**src/rtl/fold_misr_8bit.sv**
```systemverilog
// Frame compressor for two folded 8-bit channels. Each accepted (aa, bb) pair steps two
// independent MISRs; after FrameLen pairs the signatures and their equality flag are held
// on a valid/ready output until the consumer takes them.
module fold_misr_8bit #(
  parameter int unsigned FrameLen = 16
) (
  input  logic       clk_i,
  input  logic       rst_ni,
  input  logic       clr_i,
  input  logic       in_valid_i,
  output logic       in_ready_o,
  input  logic [7:0] aa_i,
  input  logic [7:0] bb_i,
  output logic       out_valid_o,
  input  logic       out_ready_i,
  output logic [7:0] sig_aa_o,
  output logic [7:0] sig_bb_o,
  output logic       eq_o,
  output logic [7:0] pair_cnt_o
);

  typedef enum logic [0:0] {StAccum, StHold} state_e;

  localparam logic [7:0] LastIdx = 8'(FrameLen - 1);

  state_e     state_q, state_d;
  logic [7:0] sig_aa_q, sig_aa_d;
  logic [7:0] sig_bb_q, sig_bb_d;
  logic [7:0] cnt_q, cnt_d;
  logic       eq_q, eq_d;

  // One MISR step for polynomial x^8+x^6+x^5+x^4+1, feedback entering at bit 0.
  function automatic logic [7:0] misr_step(input logic [7:0] s, input logic [7:0] d);
    logic fb;
    fb = s[7] ^ s[5] ^ s[4] ^ s[3];
    return {s[6:0], fb} ^ d;
  endfunction

  // Next-state: clear wins over accept and over the output handshake.
  always_comb begin
    state_d  = state_q;
    sig_aa_d = sig_aa_q;
    sig_bb_d = sig_bb_q;
    cnt_d    = cnt_q;
    if (clr_i) begin
      state_d  = StAccum;
      sig_aa_d = 8'h00;
      sig_bb_d = 8'h00;
      cnt_d    = 8'h00;
    end else begin
      unique case (state_q)
        StAccum: begin
          if (in_valid_i) begin
            sig_aa_d = misr_step(sig_aa_q, aa_i);
            sig_bb_d = misr_step(sig_bb_q, bb_i);
            if (cnt_q == LastIdx) begin
              cnt_d   = 8'h00;
              state_d = StHold;
            end else begin
              cnt_d = cnt_q + 8'd1;
            end
          end
        end
        StHold: begin
          if (out_ready_i) begin
            sig_aa_d = 8'h00;
            sig_bb_d = 8'h00;
            state_d  = StAccum;
          end
        end
        default: state_d = StAccum;
      endcase
    end
    // Equality tracks the next MISR values so it stays aligned with the registers.
    eq_d = (sig_aa_d == sig_bb_d);
  end

  // State and datapath registers.
  always_ff @(posedge clk_i or negedge rst_ni) begin
    if (!rst_ni) begin
      state_q  <= StAccum;
      sig_aa_q <= 8'h00;
      sig_bb_q <= 8'h00;
      cnt_q    <= 8'h00;
      eq_q     <= 1'b1;
    end else begin
      state_q  <= state_d;
      sig_aa_q <= sig_aa_d;
      sig_bb_q <= sig_bb_d;
      cnt_q    <= cnt_d;
      eq_q     <= eq_d;
    end
  end

  // Handshake outputs decode from registered state only.
  always_comb begin
    in_ready_o  = (state_q == StAccum);
    out_valid_o = (state_q == StHold);
    sig_aa_o    = sig_aa_q;
    sig_bb_o    = sig_bb_q;
    eq_o        = eq_q;
    pair_cnt_o  = cnt_q;
  end

endmodule

```
**config.mk**
```make
export PLATFORM = asap7
export DESIGN_NAME = fold_misr_8bit
export DESIGN_NICKNAME = d
export VERILOG_FILES = /design/src/rtl/fold_misr_8bit.sv
export SDC_FILE = /design/constraint.sdc
export NUM_CORES = 1
export LEC_CHECK = 0
export BUFFER_PORTS_ARGS = -buffer_cell BUFx2_ASAP7_75t_R
export CAP_MARGIN = 20
export CORE_AREA = 2.5 2.5 11.3 11.5
export CORNER = TC
export CTS_BUF_LIST = BUFx8_ASAP7_75t_R
export DETAILED_ROUTE_END_ITERATION = 10
export DIE_AREA = 0 0 13.8 14
export PLACE_DENSITY = 0.69
export SYNTH_ARGS = -nofsm -noshare
export SYNTH_HDL_FRONTEND = slang
export SYNTH_SLANG_ARGS = --single-unit
```
**constraint.sdc**
```tcl
# times in ps, capacitances in fF
create_clock -name clk_i -period 740 [get_ports clk_i]
set_input_delay 111 -clock clk_i [delete_from_list [all_inputs] [get_ports clk_i]]
set_output_delay 111 -clock clk_i [all_outputs]
set_load 1 [all_outputs]
```
**asap7_excerpts/config.mk**
```make
# Excerpt of asap7/config.mk
# A value set with ?= is a default, which the design's own settings replace.
export DONT_USE_CELLS          = *x1p*_ASAP7* *xp*_ASAP7*
export DONT_USE_CELLS          += SDF* ICG*
export MIN_ROUTING_LAYER       ?= M2
export MIN_CLK_ROUTING_LAYER   ?= M4
export MAX_ROUTING_LAYER       ?= M7
```
**asap7_excerpts/tech.lef**
```lef
# Excerpt of asap7/lef/asap7_tech_1x_201209.lef
LAYER M1
  TYPE ROUTING ;
  DIRECTION VERTICAL ;
  PITCH 0.036 ;
  WIDTH 0.018 ;
END M1
LAYER M2
  TYPE ROUTING ;
  DIRECTION HORIZONTAL ;
  WIDTH 0.018 ;
  PITCH 0.045 0.036 ;
END M2
LAYER M3
  TYPE ROUTING ;
  DIRECTION VERTICAL ;
  PITCH 0.036 ;
  WIDTH 0.018 ;
END M3
LAYER M4
  TYPE ROUTING ;
  DIRECTION HORIZONTAL ;
  PITCH 0.048 ;
  WIDTH 0.024 ;
END M4
LAYER M5
  TYPE ROUTING ;
  DIRECTION VERTICAL ;
  PITCH 0.048 ;
  WIDTH 0.024 ;
END M5
LAYER M6
  TYPE ROUTING ;
  DIRECTION HORIZONTAL ;
  PITCH 0.064 ;
  WIDTH 0.032 ;
END M6
LAYER M7
  TYPE ROUTING ;
  DIRECTION VERTICAL ;
  PITCH 0.064 ;
  WIDTH 0.032 ;
  TYPE ROUTING ;
  DIRECTION VERTICAL ;
END M7
# Excerpt of asap7/lef/asap7sc7p5t_28_R_1x_220121a.lef
SITE asap7sc7p5t
  CLASS CORE ;
  SIZE 0.054 BY 0.270 ;
END asap7sc7p5t
```
**asap7_excerpts/setRC.tcl**
```tcl
# Excerpt of asap7/setRC.tcl
# kohm/um and fF/um, for estimates until the routed wires are extracted.
set_layer_rc -layer M2 -resistance 4.62311E-02 -capacitance 1.84542E-01
set_layer_rc -layer M3 -resistance 3.63251E-02 -capacitance 1.53955E-01
set_layer_rc -layer M4 -resistance 2.03083E-02 -capacitance 1.89434E-01
set_layer_rc -layer M5 -resistance 1.93005E-02 -capacitance 1.71593E-01
set_layer_rc -layer M6 -resistance 1.18619E-02 -capacitance 1.76146E-01
set_layer_rc -layer M7 -resistance 1.25311E-02 -capacitance 1.47030E-01
set_wire_rc -signal -resistance 3.23151E-02 -capacitance 1.73323E-01
set_wire_rc -clock -resistance 5.13971E-02 -capacitance 1.44549E-01
```
**asap7_excerpts/cells.lib**
```liberty
/* Parts of the Liberty data used for synthesis and timing (excerpt, values as in the source). It
   holds, for a selection of cell families, the type with the most instances after synthesis (run
   1). Some cells of the worst setup path after layout (run 1) are included. Delay tables are given
   for some arcs of that path. All files have the units and conditions of the first. Other cells,
   attributes and tables are omitted. */
/* asap7/lib/NLDM/asap7sc7p5t_AO_RVT_TT_nldm_211120.lib.gz */
library (asap7sc7p5t_AO_RVT_TT_nldm_211120) {
  delay_model : table_lookup;
  capacitive_load_unit (1,ff);
  leakage_power_unit : "1pW";
  time_unit : "1ps";
  voltage_unit : "1V";
  input_threshold_pct_fall : 50;
  input_threshold_pct_rise : 50;
  nom_temperature : 25;
  nom_voltage : 0.7;
  output_threshold_pct_fall : 50;
  output_threshold_pct_rise : 50;
  slew_lower_threshold_pct_fall : 10;
  slew_lower_threshold_pct_rise : 10;
  slew_upper_threshold_pct_fall : 90;
  slew_upper_threshold_pct_rise : 90;
  operating_conditions (PVT_0P7V_25C) {
    process : 1;
    temperature : 25;
    voltage : 0.7;
  }
  lu_table_template (delay_template_7x7_x1) {
    variable_1 : input_net_transition;
    variable_2 : total_output_net_capacitance;
  }
  cell (AO31x2_ASAP7_75t_R) {
    area : 0.23328;
    pin (Y) {
      direction : output;
      function : "(A1 * A2 * A3) + (B)";
      max_capacitance : 92.16;
      timing () {
        related_pin : "A3";
        timing_sense : positive_unate;
        timing_type : combinational;
        cell_rise (delay_template_7x7_x1) {
          index_1 ("5, 10, 20, 40, 80, 160, 320");
          index_2 ("1.44, 2.88, 5.76, 11.52, 23.04, 46.08, 92.16");
          values ( \
            "21.2655, 24.9362, 31.2982, 43.094, 66.0789, 111.77, 202.978", \
            "22.2535, 25.9296, 32.2834, 44.0845, 67.07, 112.757, 203.977", \
            "24.01, 27.6689, 34.0401, 45.8299, 68.8185, 114.508, 205.735", \
            "26.8785, 30.5884, 37.028, 48.873, 71.8658, 117.576, 208.804", \
            "31.3191, 35.1343, 41.6582, 53.5446, 76.6223, 122.399, 213.618", \
            "37.6976, 41.6909, 48.3707, 60.2815, 83.5085, 129.361, 220.635", \
            "45.8804, 50.2398, 57.1547, 69.3679, 92.6316, 138.497, 229.865" \
          );
        }
      }
    }
    pin (A1) {
      direction : input;
      capacitance : 1.10756;
    }
    pin (A2) {
      direction : input;
      capacitance : 1.03094;
    }
    pin (A3) {
      direction : input;
      capacitance : 1.02065;
    }
    pin (B) {
      direction : input;
      capacitance : 0.911775;
    }
  }
}
/* asap7/lib/NLDM/asap7sc7p5t_INVBUF_RVT_TT_nldm_220122.lib.gz */
library (asap7sc7p5t_INVBUF_RVT_TT_nldm_211120) {
  cell (INVx1_ASAP7_75t_R) {
    area : 0.04374;
    leakage_power () {
      value : 51.1588;
    }
    pin (Y) {
      direction : output;
      function : "!A";
      max_capacitance : 46.08;
    }
    pin (A) {
      direction : input;
      capacitance : 0.619928;
    }
  }
}
/* asap7/lib/NLDM/asap7sc7p5t_SEQ_RVT_TT_nldm_220123.lib */
library (asap7sc7p5t_SEQ_RVT_TT_nldm_220123) {
  lu_table_template (delay_template_7x7) {
    variable_1 : input_net_transition;
    variable_2 : total_output_net_capacitance;
  }
  cell (DFFASRHQNx1_ASAP7_75t_R) {
    area : 0.37908;
    leakage_power () {
      value : 288.555;
    }
    pin (QN) {
      direction : output;
      function : "IQN";
      max_capacitance : 46.08;
      timing () {
        related_pin : "CLK";
        timing_sense : non_unate;
        timing_type : rising_edge;
        cell_fall (delay_template_7x7) {
          index_1 ("5, 10, 20, 40, 80, 160, 320");
          index_2 ("0.72, 1.44, 2.88, 5.76, 11.52, 23.04, 46.08");
          values ( \
            "52.3163, 58.133, 67.2161, 80.6453, 102.26, 141.037, 216.121", \
            "54.0278, 59.8579, 68.9454, 82.3745, 103.994, 142.767, 217.848", \
            "57.3852, 63.2169, 72.3062, 85.7377, 107.359, 146.133, 221.215", \
            "63.0432, 68.8819, 77.9739, 91.4094, 113.046, 151.79, 226.828", \
            "71.2421, 77.1001, 86.1947, 99.6339, 121.274, 160.028, 235.072", \
            "82.509, 88.3227, 97.4044, 110.844, 132.466, 171.227, 246.26", \
            "97.6352, 103.419, 112.47, 125.896, 147.549, 186.348, 261.403" \
          );
        }
      }
    }
    pin (CLK) {
      direction : input;
      capacitance : 0.462899;
    }
    pin (D) {
      direction : input;
      capacitance : 0.561679;
    }
    pin (RESETN) {
      direction : input;
      capacitance : 0.73979;
    }
    pin (SETN) {
      direction : input;
      capacitance : 1.07945;
    }
    ff (IQN,IQNN) {
      clear : "!SETN";
      clocked_on : "CLK";
      next_state : "!D";
      preset : "!RESETN";
    }
  }
}
/* asap7/lib/NLDM/asap7sc7p5t_SIMPLE_RVT_TT_nldm_211120.lib.gz */
library (asap7sc7p5t_SIMPLE_RVT_TT_nldm_211120) {
  cell (NOR2x1_ASAP7_75t_R) {
    area : 0.08748;
    leakage_power () {
      value : 82.0628;
    }
    pin (Y) {
      direction : output;
      function : "(!A * !B)";
      max_capacitance : 46.08;
    }
    pin (A) {
      direction : input;
      capacitance : 1.00136;
    }
    pin (B) {
      direction : input;
      capacitance : 1.01718;
    }
  }
  cell (XNOR2x2_ASAP7_75t_R) {
    area : 0.16038;
    leakage_power () {
      value : 236.537;
    }
    pin (Y) {
      direction : output;
      function : "(A * B) + (!A * !B)";
      max_capacitance : 92.16;
    }
    pin (A) {
      direction : input;
      capacitance : 0.972655;
    }
    pin (B) {
      direction : input;
      capacitance : 0.940348;
    }
  }
}
```
# [Cells and area after synthesis (run 1), for the excerpt's cell types]
[synth_cell_usage] cell="INVx1" count=28 total_area_um2=1.225
[synth_cell_usage] cell="DFFASRHQNx1" count=26 total_area_um2=9.856
[synth_cell_usage] cell="XNOR2x2" count=23 total_area_um2=3.689
[synth_cell_usage] cell="NOR2x1" count=16 total_area_um2=1.400
[synth_cell_usage] cell="AO31x2" count=1 total_area_um2=0.233
[synth_cell_usage] cell="types not in the excerpt (32)" count=96 total_area_um2=10.439
[synth_cell_usage] cell="all cells" count=190 total_area_um2=26.842

# [Worst setup path after layout (run 1), arc by arc]
# With extracted wires. A load is pins plus wire; the timer also models wire resistance, so a delay can differ from the table's value at that load.
[layout_path_start] path_type="reg-to-reg" launch_clk_at_ps=45.4
[layout_arcs] cell="DFFASRHQNx1" arc="CLK to QN" edges="rise to fall" input_wire_delay_ps=0.0 in_slew_ps=17.3 load_fF=12.77 arc_delay_ps=109.5
[layout_arcs] cell="AND2x4" arc="A to Y" edges="fall to fall" input_wire_delay_ps=2.4 in_slew_ps=106.0 load_fF=18.40 arc_delay_ps=58.8
[layout_arcs] cell="NAND2x1" arc="A to Y" edges="fall to rise" input_wire_delay_ps=4.5 in_slew_ps=42.9 load_fF=3.10 arc_delay_ps=33.9
[layout_arcs] cell="AND4x1" arc="D to Y" edges="rise to rise" input_wire_delay_ps=0.2 in_slew_ps=39.5 load_fF=0.72 arc_delay_ps=34.6
[layout_arcs] cell="OA222x2" arc="B2 to Y" edges="rise to rise" input_wire_delay_ps=0.1 in_slew_ps=14.8 load_fF=0.66 arc_delay_ps=34.0
[layout_arcs] cell="AND3x1" arc="C to Y" edges="rise to rise" input_wire_delay_ps=0.1 in_slew_ps=12.1 load_fF=1.14 arc_delay_ps=26.8
[layout_arcs] cell="AO31x2" arc="A3 to Y" edges="rise to rise" input_wire_delay_ps=0.1 in_slew_ps=16.3 load_fF=0.63 arc_delay_ps=21.3
[layout_path_end] arrival_ps=371.6 t_required_ps=769.3 slack_ps=397.6

==> results, run 1 <==
- The slowest stage of the critical path is the DFFASRHQNx1_ASAP7_75t_R cell.
- For this configuration, the core starts out at a cell density of 35.5%.
- The clock reaches the later pin of the worst-skew pair after 46 ps.
- The first global-routing pass estimated 970 µm of wire.
- In this run the post-CTS setup repair buffer count came out at 0.
- 0 antenna diodes ended up in the layout.
- The final-report hold violation count was 0.
- The critical path contains buffers and inverters numbering 0 combined.
- The number of nets at the end of the flow is 280.
- Setup slack on the worst reg-to-reg path comes out at 398 ps.
- The max-slew violation count is 0.
- Before antenna repair, the detailed router went through 4 iterations.
- At the end of routability-driven placement, the weighted congestion stood at 0.585.
- The post-route cell area is 32.9 µm².
- Along the worst path, the maximum fanout reaches 18.
- The number of maximum-capacitance constraint violations is 0.
- The data required time at the worst endpoint is 769 ps.
- Wires add up to 625 µm.
- The placement-stage cell area is 32.4 µm².
- The worst register-to-register path begins at out_valid_o$_DFF_PN0_.
- The number of clock sinks is 26.
- During placement, the flow inserted port buffers numbering 47.
- The count of cells along the worst hold path is 2.
- The mean routed wirelength per cell is 1.95 µm.
- The design draws 96.3 µW.
- After global routing the overflow that remains totals 0.
- The vias per cell is 5.89.
- The multi-input combinational cells in the finished layout cover a total of 14.8 µm².
- The largest net degree at the start of global routing is 27.
- The most common cell after layout, fill and taps aside is BUFx2_ASAP7_75t_R.
- The count of final setup violators is 0.
- The share of post-route cells with drive strength above 1 is 43.6%.
- Dividing total power by cell area gives a power density of 2930 nW/µm².
- The worst vdd rail ir drop is 0.933 mV.
- The library cells used most frequently in the layout, excluding fill and tap cells, are 47 x BUFx2_ASAP7_75t_R, 28 x INVx1_ASAP7_75t_R, 26 x DFFASRHQNx1_ASAP7_75t_R, 26 x TIEHIx1_ASAP7_75t_R, 23 x XNOR2x2_ASAP7_75t_R.
- STA classifies the critical path endpoint as a register.
- The CTS tree is built.
- In this run the number of H-tree levels came out at 1.
- The share of synthesized area occupied by flip-flops and latches is 36.7%.
- Clock tree synthesis inserted a total of 3 buffers.
- In this run the cell area of the synthesized design comes to 26.8 µm².
- Measured on the finished design, the core utilization comes to 43.5%.
- Data arrives at the worst endpoint at 372 ps.
- The half-perimeter wire length of the detailed placement result is 508 µm.
- The tree is rooted in a BUFx8_ASAP7_75t_R.
- Setup repair after global routing left no endpoint under its margin.
- For this run, asynchronously set or reset flops after synthesis account for 100%.
- In this run the critical register-to-register path is captured at eq_o$_DFF_PN1_.
- The min-delay analysis places its worst path in the category reg -> reg.
- The mean cell area of the mapped netlist is 0.141 µm².
- The startpoint identified for the worst hold timing path is pair_cnt_o[6]$_DFFE_PN0P_.
- The maximum frequency from static timing analysis is 2.92 GHz.
- The critical path launch point type is a register.
- The largest single stage delay on the critical path is 110 ps.
- The height of the chip is 14 µm.
- The synthesis-to-layout area growth is 22.5%.
- The die extent in x is 13.8 µm.
- In the synthesized netlist the dominant register cell turns out to be DFFASRHQNx1_ASAP7_75t_R.
- The count of distinct cell types in the synthesized netlist is 37.
- The post-route clock period utilization is 46.3%.
- The number of global-route vias before repair is 1813.
- The first routing iteration left 91 violations.
- Adding up every negative setup slack in the final design gives 0 ps.
- Once detail routing completed, the nets flagged for antenna violations numbered 0.
- The number of gates resized after CTS was 0.
- Across all hold checks on the routed design, the worst slack comes to 74.7 ps.
- The critical path goes through AND2x4 > NAND2x1 > AND4x1 > OA222x2 > AND3x1 > AO31x2.
- Global routing consumed, over all layers together, 3.88% of the routing resources.
- The maximum clock insertion buffer count is 2.
- The actual slew at the worst max-slew pin is 128 ps.
- The fill cell total of the finished layout is 420.
- The count of hold buffers inserted by post-cts repair is 0.
- Headroom to the max-slew limit came out at 60.0%.
- The kind of cell with the highest combined delay along the critical path is simple AND/OR/NAND/NOR gates.
- Synthesis inferred 26 register bits.
- The worst clock skew is 2.11 ps.
- The clock transition time at the flip-flop clock pins of the worst setup and hold paths is 18 ps.
- Counting every instance in the synthesized netlist gives 190.
- The hold-critical path endpoint is pair_cnt_o[6]$_DFFE_PN0P_.
- The number of warnings printed during yosys synthesis is 1.
- Subtracting the final worst setup slack from the clock period gives 342 ps.
- The core region is 75.6 µm².
- Summing over every cut layer, the via total after detailed routing is 1890.
- The die covers 193 µm².
- The number of cell rows is 32.
- The category of the most critical setup path is reg -> reg.
- Summed over all cells, the static leakage comes to 0.0224 µW.
- 48 I/O pins were placed.
- Across the whole layout, storage elements account for 9.86 µm².
- The count of unresolved DRC violations after routing is 0.
- Counting cells, the worst reg-to-reg path comes to 6.
- The flow ran to the end, and the final reports show no timing, DRC or antenna violations.
layout make-up:
class	instances	share of cell area, %
Clock buffer	3	1.60
Inverter	29	3.90
Multi-Input combinational cell	126	45.0
Sequential cell	26	30.0
Tap cell	64	5.67
Tie cell	26	3.46
Timing Repair Buffer	47	10.4
worst min-delay path, stage by stage, from the launching register on:
cell and delay (ps):
DFFASRHQNx1_ASAP7_75t_R 62, NAND2x1_ASAP7_75t_R 11, AND3x1_ASAP7_75t_R 16
synthesized netlist by cell type, drive strengths merged, types with 4 or more instances:
cell type  instances  area [µm²]
OA21               6       0.612
NOR2              16        1.40
OR3                9       0.787
NAND2             13        1.20
XNOR2             24        3.86
INV               29        1.28
OR2                5       0.437
AND2               9       0.846
AO21               7       0.612
OA211              6       0.700
BUF                8       0.860
AO221              4       0.583
AND3               5       0.437
DFFASRHQN         26        9.86
XOR2               5       0.802
cell families after synthesis:
group | count (synthesis) | share of synthesized area, %
AO/OA/AOI/OAI | 35 | 16.3
XOR/XNOR | 29 | 17.4
buffers and inverters | 37 | 7.98
flip-flops | 26 | 36.7
other | 1 | 0.163
AND/OR/NAND/NOR | 62 | 21.4
per-layer routing:
| metal | GRT usage [%] | share of wire (%) | vias to the layer above | wire length (µm) |
|---|---|---|---|---|
| M6 | 0 | 0 | 0 | 0 |
| M3 | 7.29 | 44 | 104 | 276 |
| M4 | 2.36 | 12 | 23 | 73 |
| M1 | - | - | 723 | - |
| M7 | 0 | 0 | - | 0 |
| M2 | 8.08 | 40 | 1040 | 247 |
| M5 | 1.27 | 4.5 | 0 | 28 |
stage by stage:
step           setup WS, ps  std cells
2_1_floorplan           439        215
3_3_place_gp            390        318
3_5_place_dp            388        318
4_1_cts                 401        321
5_1_grt                 391        321
6_report                398        321
flip-flops by register name, summed over array words and instances (netlist names):
signal       flops
sig_aa_o         8
eq_o             1
pair_cnt_o       8
sig_bb_o         8
out_valid_o      1
how the worst max path moves through the flow:
stage,startpoint,to,slack [ps],depth (start not counted)
after floorplan,aa_i[0],eq_o$_DFF_PN1_,439,6
after global placement,in_valid_i,eq_o$_DFF_PN1_,390,7
after detailed placement,in_valid_i,eq_o$_DFF_PN1_,388,7
after CTS,out_valid_o$_DFF_PN0_,out_valid_o,401,2
after global routing,out_valid_o$_DFF_PN0_,eq_o$_DFF_PN1_,391,6
final,out_valid_o$_DFF_PN0_,eq_o$_DFF_PN1_,398,6
report_power, final:
part / internal, µW / total, µW / leakage (µW) / switching [µW]
sequential: 29.8 / 33.3 / 0.00393 / 3.41
combinational: 20.5 / 36.7 / 0.0177 / 16.2
clock: 13.9 / 26.3 / 0.000716 / 12.4
Power figures use the tool's default switching activity.
==> run 2, diff against run 1 <==
==> constraint.sdc (replaced) <==
# times in ps, capacitances in fF
create_clock -name clk_i -period 320 [get_ports clk_i]
set_input_delay 48 -clock clk_i [delete_from_list [all_inputs] [get_ports clk_i]]
set_output_delay 48 -clock clk_i [all_outputs]
set_load 1 [all_outputs]
==> run 2 against run 1 <==
Effect of this change: clock-buffer cell count stayed put; flip-flop and latch count is the same; worst setup slack got worse by 370 ps; sequential share of layout area down 0.22 points; fmax grew 16%; critical path depth rose by 1; first-iteration DRC count down 26%; combinational power rose by 130%; critical endpoint unchanged; largest power group unchanged; highest routed layer unchanged.
==> results, run 2 (synthesis gave the netlist of run 1 again) <==
- The data required time at the worst endpoint is 351 ps (-418 ps).
- The mean routed wirelength per cell was 1.98 µm (+1.8%).
- The worst setup path is of the reg -> reg kind.
- The number of nets at the end of the flow was 282 (+0.71%).
- The initial core utilization is 35.5% (unchanged).
- The max-slew violation count is 0 (unchanged).
- The H-tree depth is 1 (unchanged).
- The power density over the cells is 6880 nW/µm² (+130%).
- The final critical path time including I/O delays and setup is 294 ps (-48.4 ps).
- The count of final setup violators is 0 (unchanged).
- The maximum frequency from static timing analysis is 3.40 GHz (+16%).
- The largest net degree at the start of global routing is 27 (unchanged).
- The fill cell total of the finished layout was 413 (-1.7%).
- The number of buffer cells added on primary ports is 47 (unchanged).
- The critical path launch point type is a register.
- The number of cell rows is 32 (unchanged).
- The total setup buffers inserted after CTS came to 0 (unchanged).
- The worst vdd rail ir drop is 2.14 mV (+130%).
- The standard cell core area was 75.6 µm² (unchanged).
- The final-report hold violation count is 0 (unchanged).
- The worst setup margin is 26.0 ps (-372 ps).
- The most common cell after layout, fill and taps aside is BUFx2_ASAP7_75t_R.
- The routed wire length is 642 µm (+2.7%).
- The min-delay analysis places its worst path in the category in -> async.
- The CTS buffer count came to 3 (unchanged).
- The total vias in the final route is 1918 (+1.5%).
- The highest net fanout along the worst path is 8 (-10).
- The worst setup path is captured at a register.
- The worst slew margin relative to its limit is 62.4% (+2.3 points).
- The worst clock skew is 3.16 ps (+1.05 ps).
- The global-route wire length before repair was 984 µm (+1.4%).
- The actual slew at the worst max-slew pin is 120 ps (-7.44 ps).
- The overall die area is 193 µm² (unchanged).
- The vias per cell was 5.92 (+0.54%).
- The accumulated negative setup slack is 0 ps (unchanged).
- The overall routing resource usage was 3.96% (+0.084 points).
- The number of ports placed on the die boundary came to 48 (unchanged).
- The antenna diode count is 0 (unchanged).
- The die extent in x is 13.8 µm (unchanged).
- The register-to-register setup slack is 26 ps (-372 ps).
- The clock latency reported for the late side of the worst-skew pair is 48 ps (+2 ps).
- The maximum clock insertion buffer count is 2 (unchanged).
- The run finished with clean final reports.
- The half-perimeter wire length of the detailed placement result is 525 µm (+3.3%).
- From synthesis to final layout, the design area changed by 23.5%.
- The starting DRC count in detailed routing is 67 (-26%).
- The number of nets with antenna violations after routing was 0 (unchanged).
- The share of post-route cells with drive strength above 1 is 44.2% (+0.65 points).
- The clock transition time at the flip-flop clock pins of the worst setup and hold paths is 21 ps (+4 ps).
- The post-cts sizing count is 0 (unchanged).
- The CTS tree is built.
- The number of maximum-capacitance constraint violations is 0 (unchanged).
- Leaving out fill and tap cells, the most frequent cells in the layout are 47 x BUFx2_ASAP7_75t_R, 28 x INVx1_ASAP7_75t_R, 26 x DFFASRHQNx1_ASAP7_75t_R, 26 x TIEHIx1_ASAP7_75t_R, 23 x XNOR2x2_ASAP7_75t_R.
- Setup repair after global routing left no endpoint under its margin.
- The setup slack at placement came to 26.0 ps (-362 ps).
- The routability-driven placement congestion ratio is 0.543 (-7.1%).
- The post-route clock period utilization was 91.9% (+46 points).
- The count of unresolved DRC violations after routing is 0 (unchanged).
- The signal arrival time at the worst endpoint is 325 ps (-47 ps).
- The height of the chip is 14 µm (unchanged).
- The number of clock sinks is 26 (unchanged).
- Clock tree synthesis selected as its root buffer the cell BUFx8_ASAP7_75t_R.
- The number of search-and-repair iterations in the first detailed-routing pass is 4 (unchanged).
- The total congestion overflow is 0 (unchanged).
- The post-route cell area is 33.1 µm² (+0.75%).
- The number of global-route vias before repair was 1855 (+2.3%).
- The count of hold buffers inserted by post-cts repair is 0 (unchanged).
- The static leakage came to 0.0229 µW (+2.2%).
- The placement-stage cell area is 32.5 µm² (+0.54%).
## run 2: cell count changes in the layout (fill, tap and decap cells not counted)
cell,previous run,this run
BUFx3_ASAP7_75t_R,0,2
INVx3_ASAP7_75t_R,0,1
## run 2: critical path, stage by stage (launching register included)
cell	delay, ps
DFFASRHQNx1_ASAP7_75t_R	73
BUFx3_ASAP7_75t_R	35
INVx2_ASAP7_75t_R	18
AO211x2_ASAP7_75t_R	37
AND4x1_ASAP7_75t_R	32
OA222x2_ASAP7_75t_R	35
AND3x1_ASAP7_75t_R	27
AO31x2_ASAP7_75t_R	21
## run 2: layout make-up
class	instances	area [µm²]	share of cell area, %
Clock buffer	3	0.525	1.58
Clock inverter	1	0.0729	0.220
Inverter	29	1.28	3.87
Multi-Input combinational cell	126	14.8	44.7
Sequential cell	26	9.86	29.7
Tap cell	64	1.87	5.63
Tie cell	26	1.14	3.43
Timing Repair Buffer	49	3.60	10.9
## run 2: path summary, 6_finish.rpt
path,start,cells past startpoint,endpoint
min reg2reg,pair_cnt_o[6]$_DFFE_PN0P_,2,pair_cnt_o[6]$_DFFE_PN0P_
max in group asynchronous,rst_ni,1,eq_o$_DFF_PN1_
min,rst_ni,1,sig_aa_o[6]$_DFF_PN0_
max,out_valid_o$_DFF_PN0_,7,eq_o$_DFF_PN1_
min in group clk_i,clr_i,2,sig_aa_o[5]$_DFF_PN0_
max reg2reg,out_valid_o$_DFF_PN0_,7,eq_o$_DFF_PN1_
## run 2: where the power goes
| part | internal, µW | switching, µW |
|---|---|---|
| clock network | 33.4 | 32.4 |
| logic | 47.5 | 37.7 |
| registers | 68.9 | 7.94 |
## run 2: routing by layer
metal / part of all wire (%) / wire [µm] / GRT usage (%) / up-vias
M2: 38 / 243 / 8.20 / 1063
M3: 45 / 289 / 7.36 / 105
M6: 0 / 0 / 0 / 0
M7: 0 / 0 / 0 / -
M1: - / - / - / 728
M4: 13 / 83 / 2.54 / 22
M5: 4.0 / 26 / 1.33 / 0
## run 2: stage by stage
stage	hold slack, ps	std cells	utilization [%]	total power, µW
6_report	17.1	324	43.8	228
5_1_grt	20.8	324	43.8	238
2_1_floorplan	21.3	215	-	145
3_3_place_gp	71.4	320	43.1	164
3_5_place_dp	72.2	320	43.1	164
4_1_cts	19.1	324	43.8	230
==> run 3, diff against run 2 <==
--- a/config.mk
+++ b/config.mk
@@ -12,7 +12,7 @@
 export CTS_BUF_LIST = BUFx8_ASAP7_75t_R
 export DETAILED_ROUTE_END_ITERATION = 10
 export DIE_AREA = 0 0 13.8 14
-export PLACE_DENSITY = 0.69
+export GPL_TIMING_DRIVEN = 0
 export SYNTH_ARGS = -nofsm -noshare
 export SYNTH_HDL_FRONTEND = slang
 export SYNTH_SLANG_ARGS = --single-unit
==> run 3 against run 2 <==
Effect of this change: worst hold slack worse by 0.89 ps; wire length down 0.31%; non-clock buffer count up 5; global-route usage about the same; worst setup slack got worse by 11 ps; fmax down 3.6%; clock power grew 12%; clock-buffer cell count rose by 1; largest power group unchanged; highest routed layer unchanged; design area rose by 2.2%; total power up 3.8%.
==> results, run 3 (synthesis gave the netlist of run 1 again) <==
- The flow ran to the end, and the final reports show no timing, DRC or antenna violations.
- The amount of wire on M3 after detailed routing is 270 µm (-6.6%).
- The antenna diode count was 0 (unchanged).
- The clock latency reported for the late side of the worst-skew pair is 46 ps (-2 ps).
- The cell with the largest stage delay on the worst path is DFFASRHQNx1_ASAP7_75t_R.
- The placement-stage cell area is 33.2 µm² (+1.9%).
- The number of nets at the end of the flow is 287 (+1.8%).
- The setup slack at placement is 17.0 ps (-8.98 ps).
- The standard cell core area is 75.6 µm² (unchanged).
- The data required time at the worst endpoint was 352 ps (about the same).
- The highest net fanout along the worst path is 10 (+2).
- The signal arrival time at the worst endpoint is 337 ps (+12 ps).
- The post-route cell area is 33.9 µm² (+2.2%).
- The count of hold buffers inserted by post-cts repair is 0 (unchanged).
- The number of maximum-capacitance constraint violations is 0 (unchanged).
- The total vias in the final route is 1919 (+0.052%).
- The register-to-register setup slack is 15 ps (-11 ps).
- The number of global-route vias before repair is 1852 (-0.16%).
- Walking the worst path, the cells encountered are BUFx6f > BUFx3 > NAND2x1 > OA211x2 > OA222x2 > AND3x1 > AO31x2.
- The starting DRC count in detailed routing is 32 (-52%).
- The maximum clock insertion buffer count is 2 (unchanged).
- In the layout the commonest cells are 51 x BUFx2_ASAP7_75t_R, 28 x INVx1_ASAP7_75t_R, 26 x DFFASRHQNx1_ASAP7_75t_R, 26 x TIEHIx1_ASAP7_75t_R, 23 x XNOR2x2_ASAP7_75t_R.
- The routed wire length came to 640 µm (-0.31%).
- Relative to the synthesized area, the layout overhead comes to 26.1%.
- The static leakage was 0.0240 µW (+4.9%).
- The number of placed instances, taps included is 325 (+1.6%).
- The CTS buffer count came to 3 (unchanged).
- The number of buffer cells added on primary ports is 46 (-2.1%).
- The number of buffers and inverters on the critical path is 2 (unchanged).
- The most common cell after layout, fill and taps aside is BUFx2_ASAP7_75t_R.
- The power density over the cells came to 6990 nW/µm² (+1.6%).
- The overall routing resource usage was 3.98% (+0.022 points).
- Clock tree synthesis selected as its root buffer the cell BUFx8_ASAP7_75t_R.
- The H-tree depth was 1 (unchanged).
- The fill cell total of the finished layout is 420 (+1.7%).
- The number of cell rows is 32 (unchanged).
- The number of nets with antenna violations after routing is 0 (unchanged).
- The count of unresolved DRC violations after routing was 0 (unchanged).
- The worst vdd rail ir drop is 2.13 mV (-0.55%).
- The post-cts sizing count is 0 (unchanged).
- The type of the most critical hold path is in -> async.
- The worst setup path is captured at a register.
- The cell family contributing the most delay on the critical path is compound AO/OA/AOI/OAI gates.
- The overall die area is 193 µm² (unchanged).
- The largest net degree at the start of global routing came to 27 (unchanged).
- The number of clock sinks was 26 (unchanged).
- The max-slew violation count is 0 (unchanged).
- The uppermost signal routing layer after detailed routing is M5.
- The total setup buffers inserted after CTS is 0 (unchanged).
- The number of ports placed on the die boundary is 48 (unchanged).
- Setup repair after global routing left no endpoint under its margin.
- The mean routed wirelength per cell is 1.95 µm (-1.8%).
- The routability-driven placement congestion ratio came to 0.541 (-0.35%).
- The final critical path time including I/O delays and setup is 305 ps (+11.1 ps).
- The vias per cell came to 5.83 (-1.5%).
- The worst setup path is launched from a register.
- The worst setup path is of the reg -> reg kind.
- The number of search-and-repair iterations in the first detailed-routing pass is 2 (-2).
- The half-perimeter wire length of the detailed placement result is 511 µm (-2.5%).
- The height of the chip is 14 µm (unchanged).
- The worst setup margin is 14.9 ps (-11.1 ps).
- The total congestion overflow was 0 (unchanged).
- The maximum frequency from static timing analysis is 3.28 GHz (-3.6%).
- The actual slew at the worst max-slew pin is 118 ps (-2.49 ps).
- The worst slew margin relative to its limit was 63.1% (+0.78 points).
- The die extent in x is 13.8 µm (unchanged).
- The initial core utilization is 35.5% (unchanged).
- The final-report hold violation count is 0 (unchanged).
- The stage delay of the slowest cell on the critical path came to 69 ps (-4 ps).
- The accumulated negative setup slack is 0 ps (unchanged).
- The CTS tree is built.
- The global-route wire length before repair is 981 µm (-0.30%).
- The share of post-route cells with drive strength above 1 is 45.3% (+1.1 points).
- The clock transition time at the flip-flop clock pins of the worst setup and hold paths is 19 ps (-2 ps).
- The number of standard cells in the final layout excluding fillers is 329 (+1.5%).
- The worst clock skew is 1.82 ps (-1.34 ps).
- The routed length on M4 is 95 µm (+14%).
- The count of final setup violators is 0 (unchanged).
- The post-route clock period utilization was 95.3% (+3.5 points).
- The length of routed wiring on M2 is 245 µm (+0.82%).
## run 3: changes by cell type in the layout (fill, tap and decap cells not counted), sizes merged
cell  before  now
BUF       52   58
INV       30   29
## run 3: worst reg2reg max path, stage delays in order (launching register included)
cell and delay (ps):
DFFASRHQNx1_ASAP7_75t_R 69, BUFx6f_ASAP7_75t_R 28, BUFx3_ASAP7_75t_R 28, NAND2x1_ASAP7_75t_R 38, OA211x2_ASAP7_75t_R 44, OA222x2_ASAP7_75t_R 36
AND3x1_ASAP7_75t_R 27, AO31x2_ASAP7_75t_R 21
## run 3: cell type report
| cell class | count | area, µm² | area share (%) |
|---|---|---|---|
| Timing Repair Buffer | 46 | 3.35 | 9.91 |
| Sequential cell | 26 | 9.86 | 29.1 |
| Inverter | 29 | 1.28 | 3.79 |
| Clock buffer | 4 | 0.700 | 2.07 |
| Buffer | 8 | 0.860 | 2.54 |
| Multi-Input combinational cell | 126 | 14.8 | 43.7 |
| Tie cell | 26 | 1.14 | 3.36 |
| Tap cell | 64 | 1.87 | 5.51 |
## run 3: routing by layer
metal  GRT usage [%]  up-vias
M1                 -      738
M2              8.28     1049
M3              7.13      113
M4              2.80       19
M5              1.42        0
M6                 0        0
M7                 0        -
## run 3: final timing paths
| check | start | to | cells after the start |
|---|---|---|---|
| worst min-delay path | rst_ni | sig_bb_o[7]$_DFF_PN0_ | 1 |
| max in group asynchronous | rst_ni | eq_o$_DFF_PN1_ | 1 |
| worst max register to register | out_valid_o$_DFF_PN0_ | eq_o$_DFF_PN1_ | 7 |
| min in group clk_i | clr_i | sig_bb_o[7]$_DFF_PN0_ | 2 |
| worst min register to register | pair_cnt_o[6]$_DFFE_PN0P_ | pair_cnt_o[6]$_DFFE_PN0P_ | 2 |
| worst max-delay path | out_valid_o$_DFF_PN0_ | eq_o$_DFF_PN1_ | 7 |
## run 3: per-stage QoR
step | hold slack (ps) | utilization (%) | total power [µW]
floorplan | 21.3 | - | 145
global placement | 72.0 | 43.9 | 165
detailed placement | 72.0 | 43.9 | 165
CTS | 18.8 | 44.8 | 239
global route | 20.5 | 44.8 | 246
finish | 16.3 | 44.8 | 236
## run 3: report_power, final
group | leakage [µW] | switching, µW | total [µW] | internal, µW
clock network | 0.000955 | 30.9 | 73.5 | 42.5
registers | 0.00393 | 7.74 | 76.7 | 69.0
logic | 0.0191 | 37.5 | 86.3 | 48.8
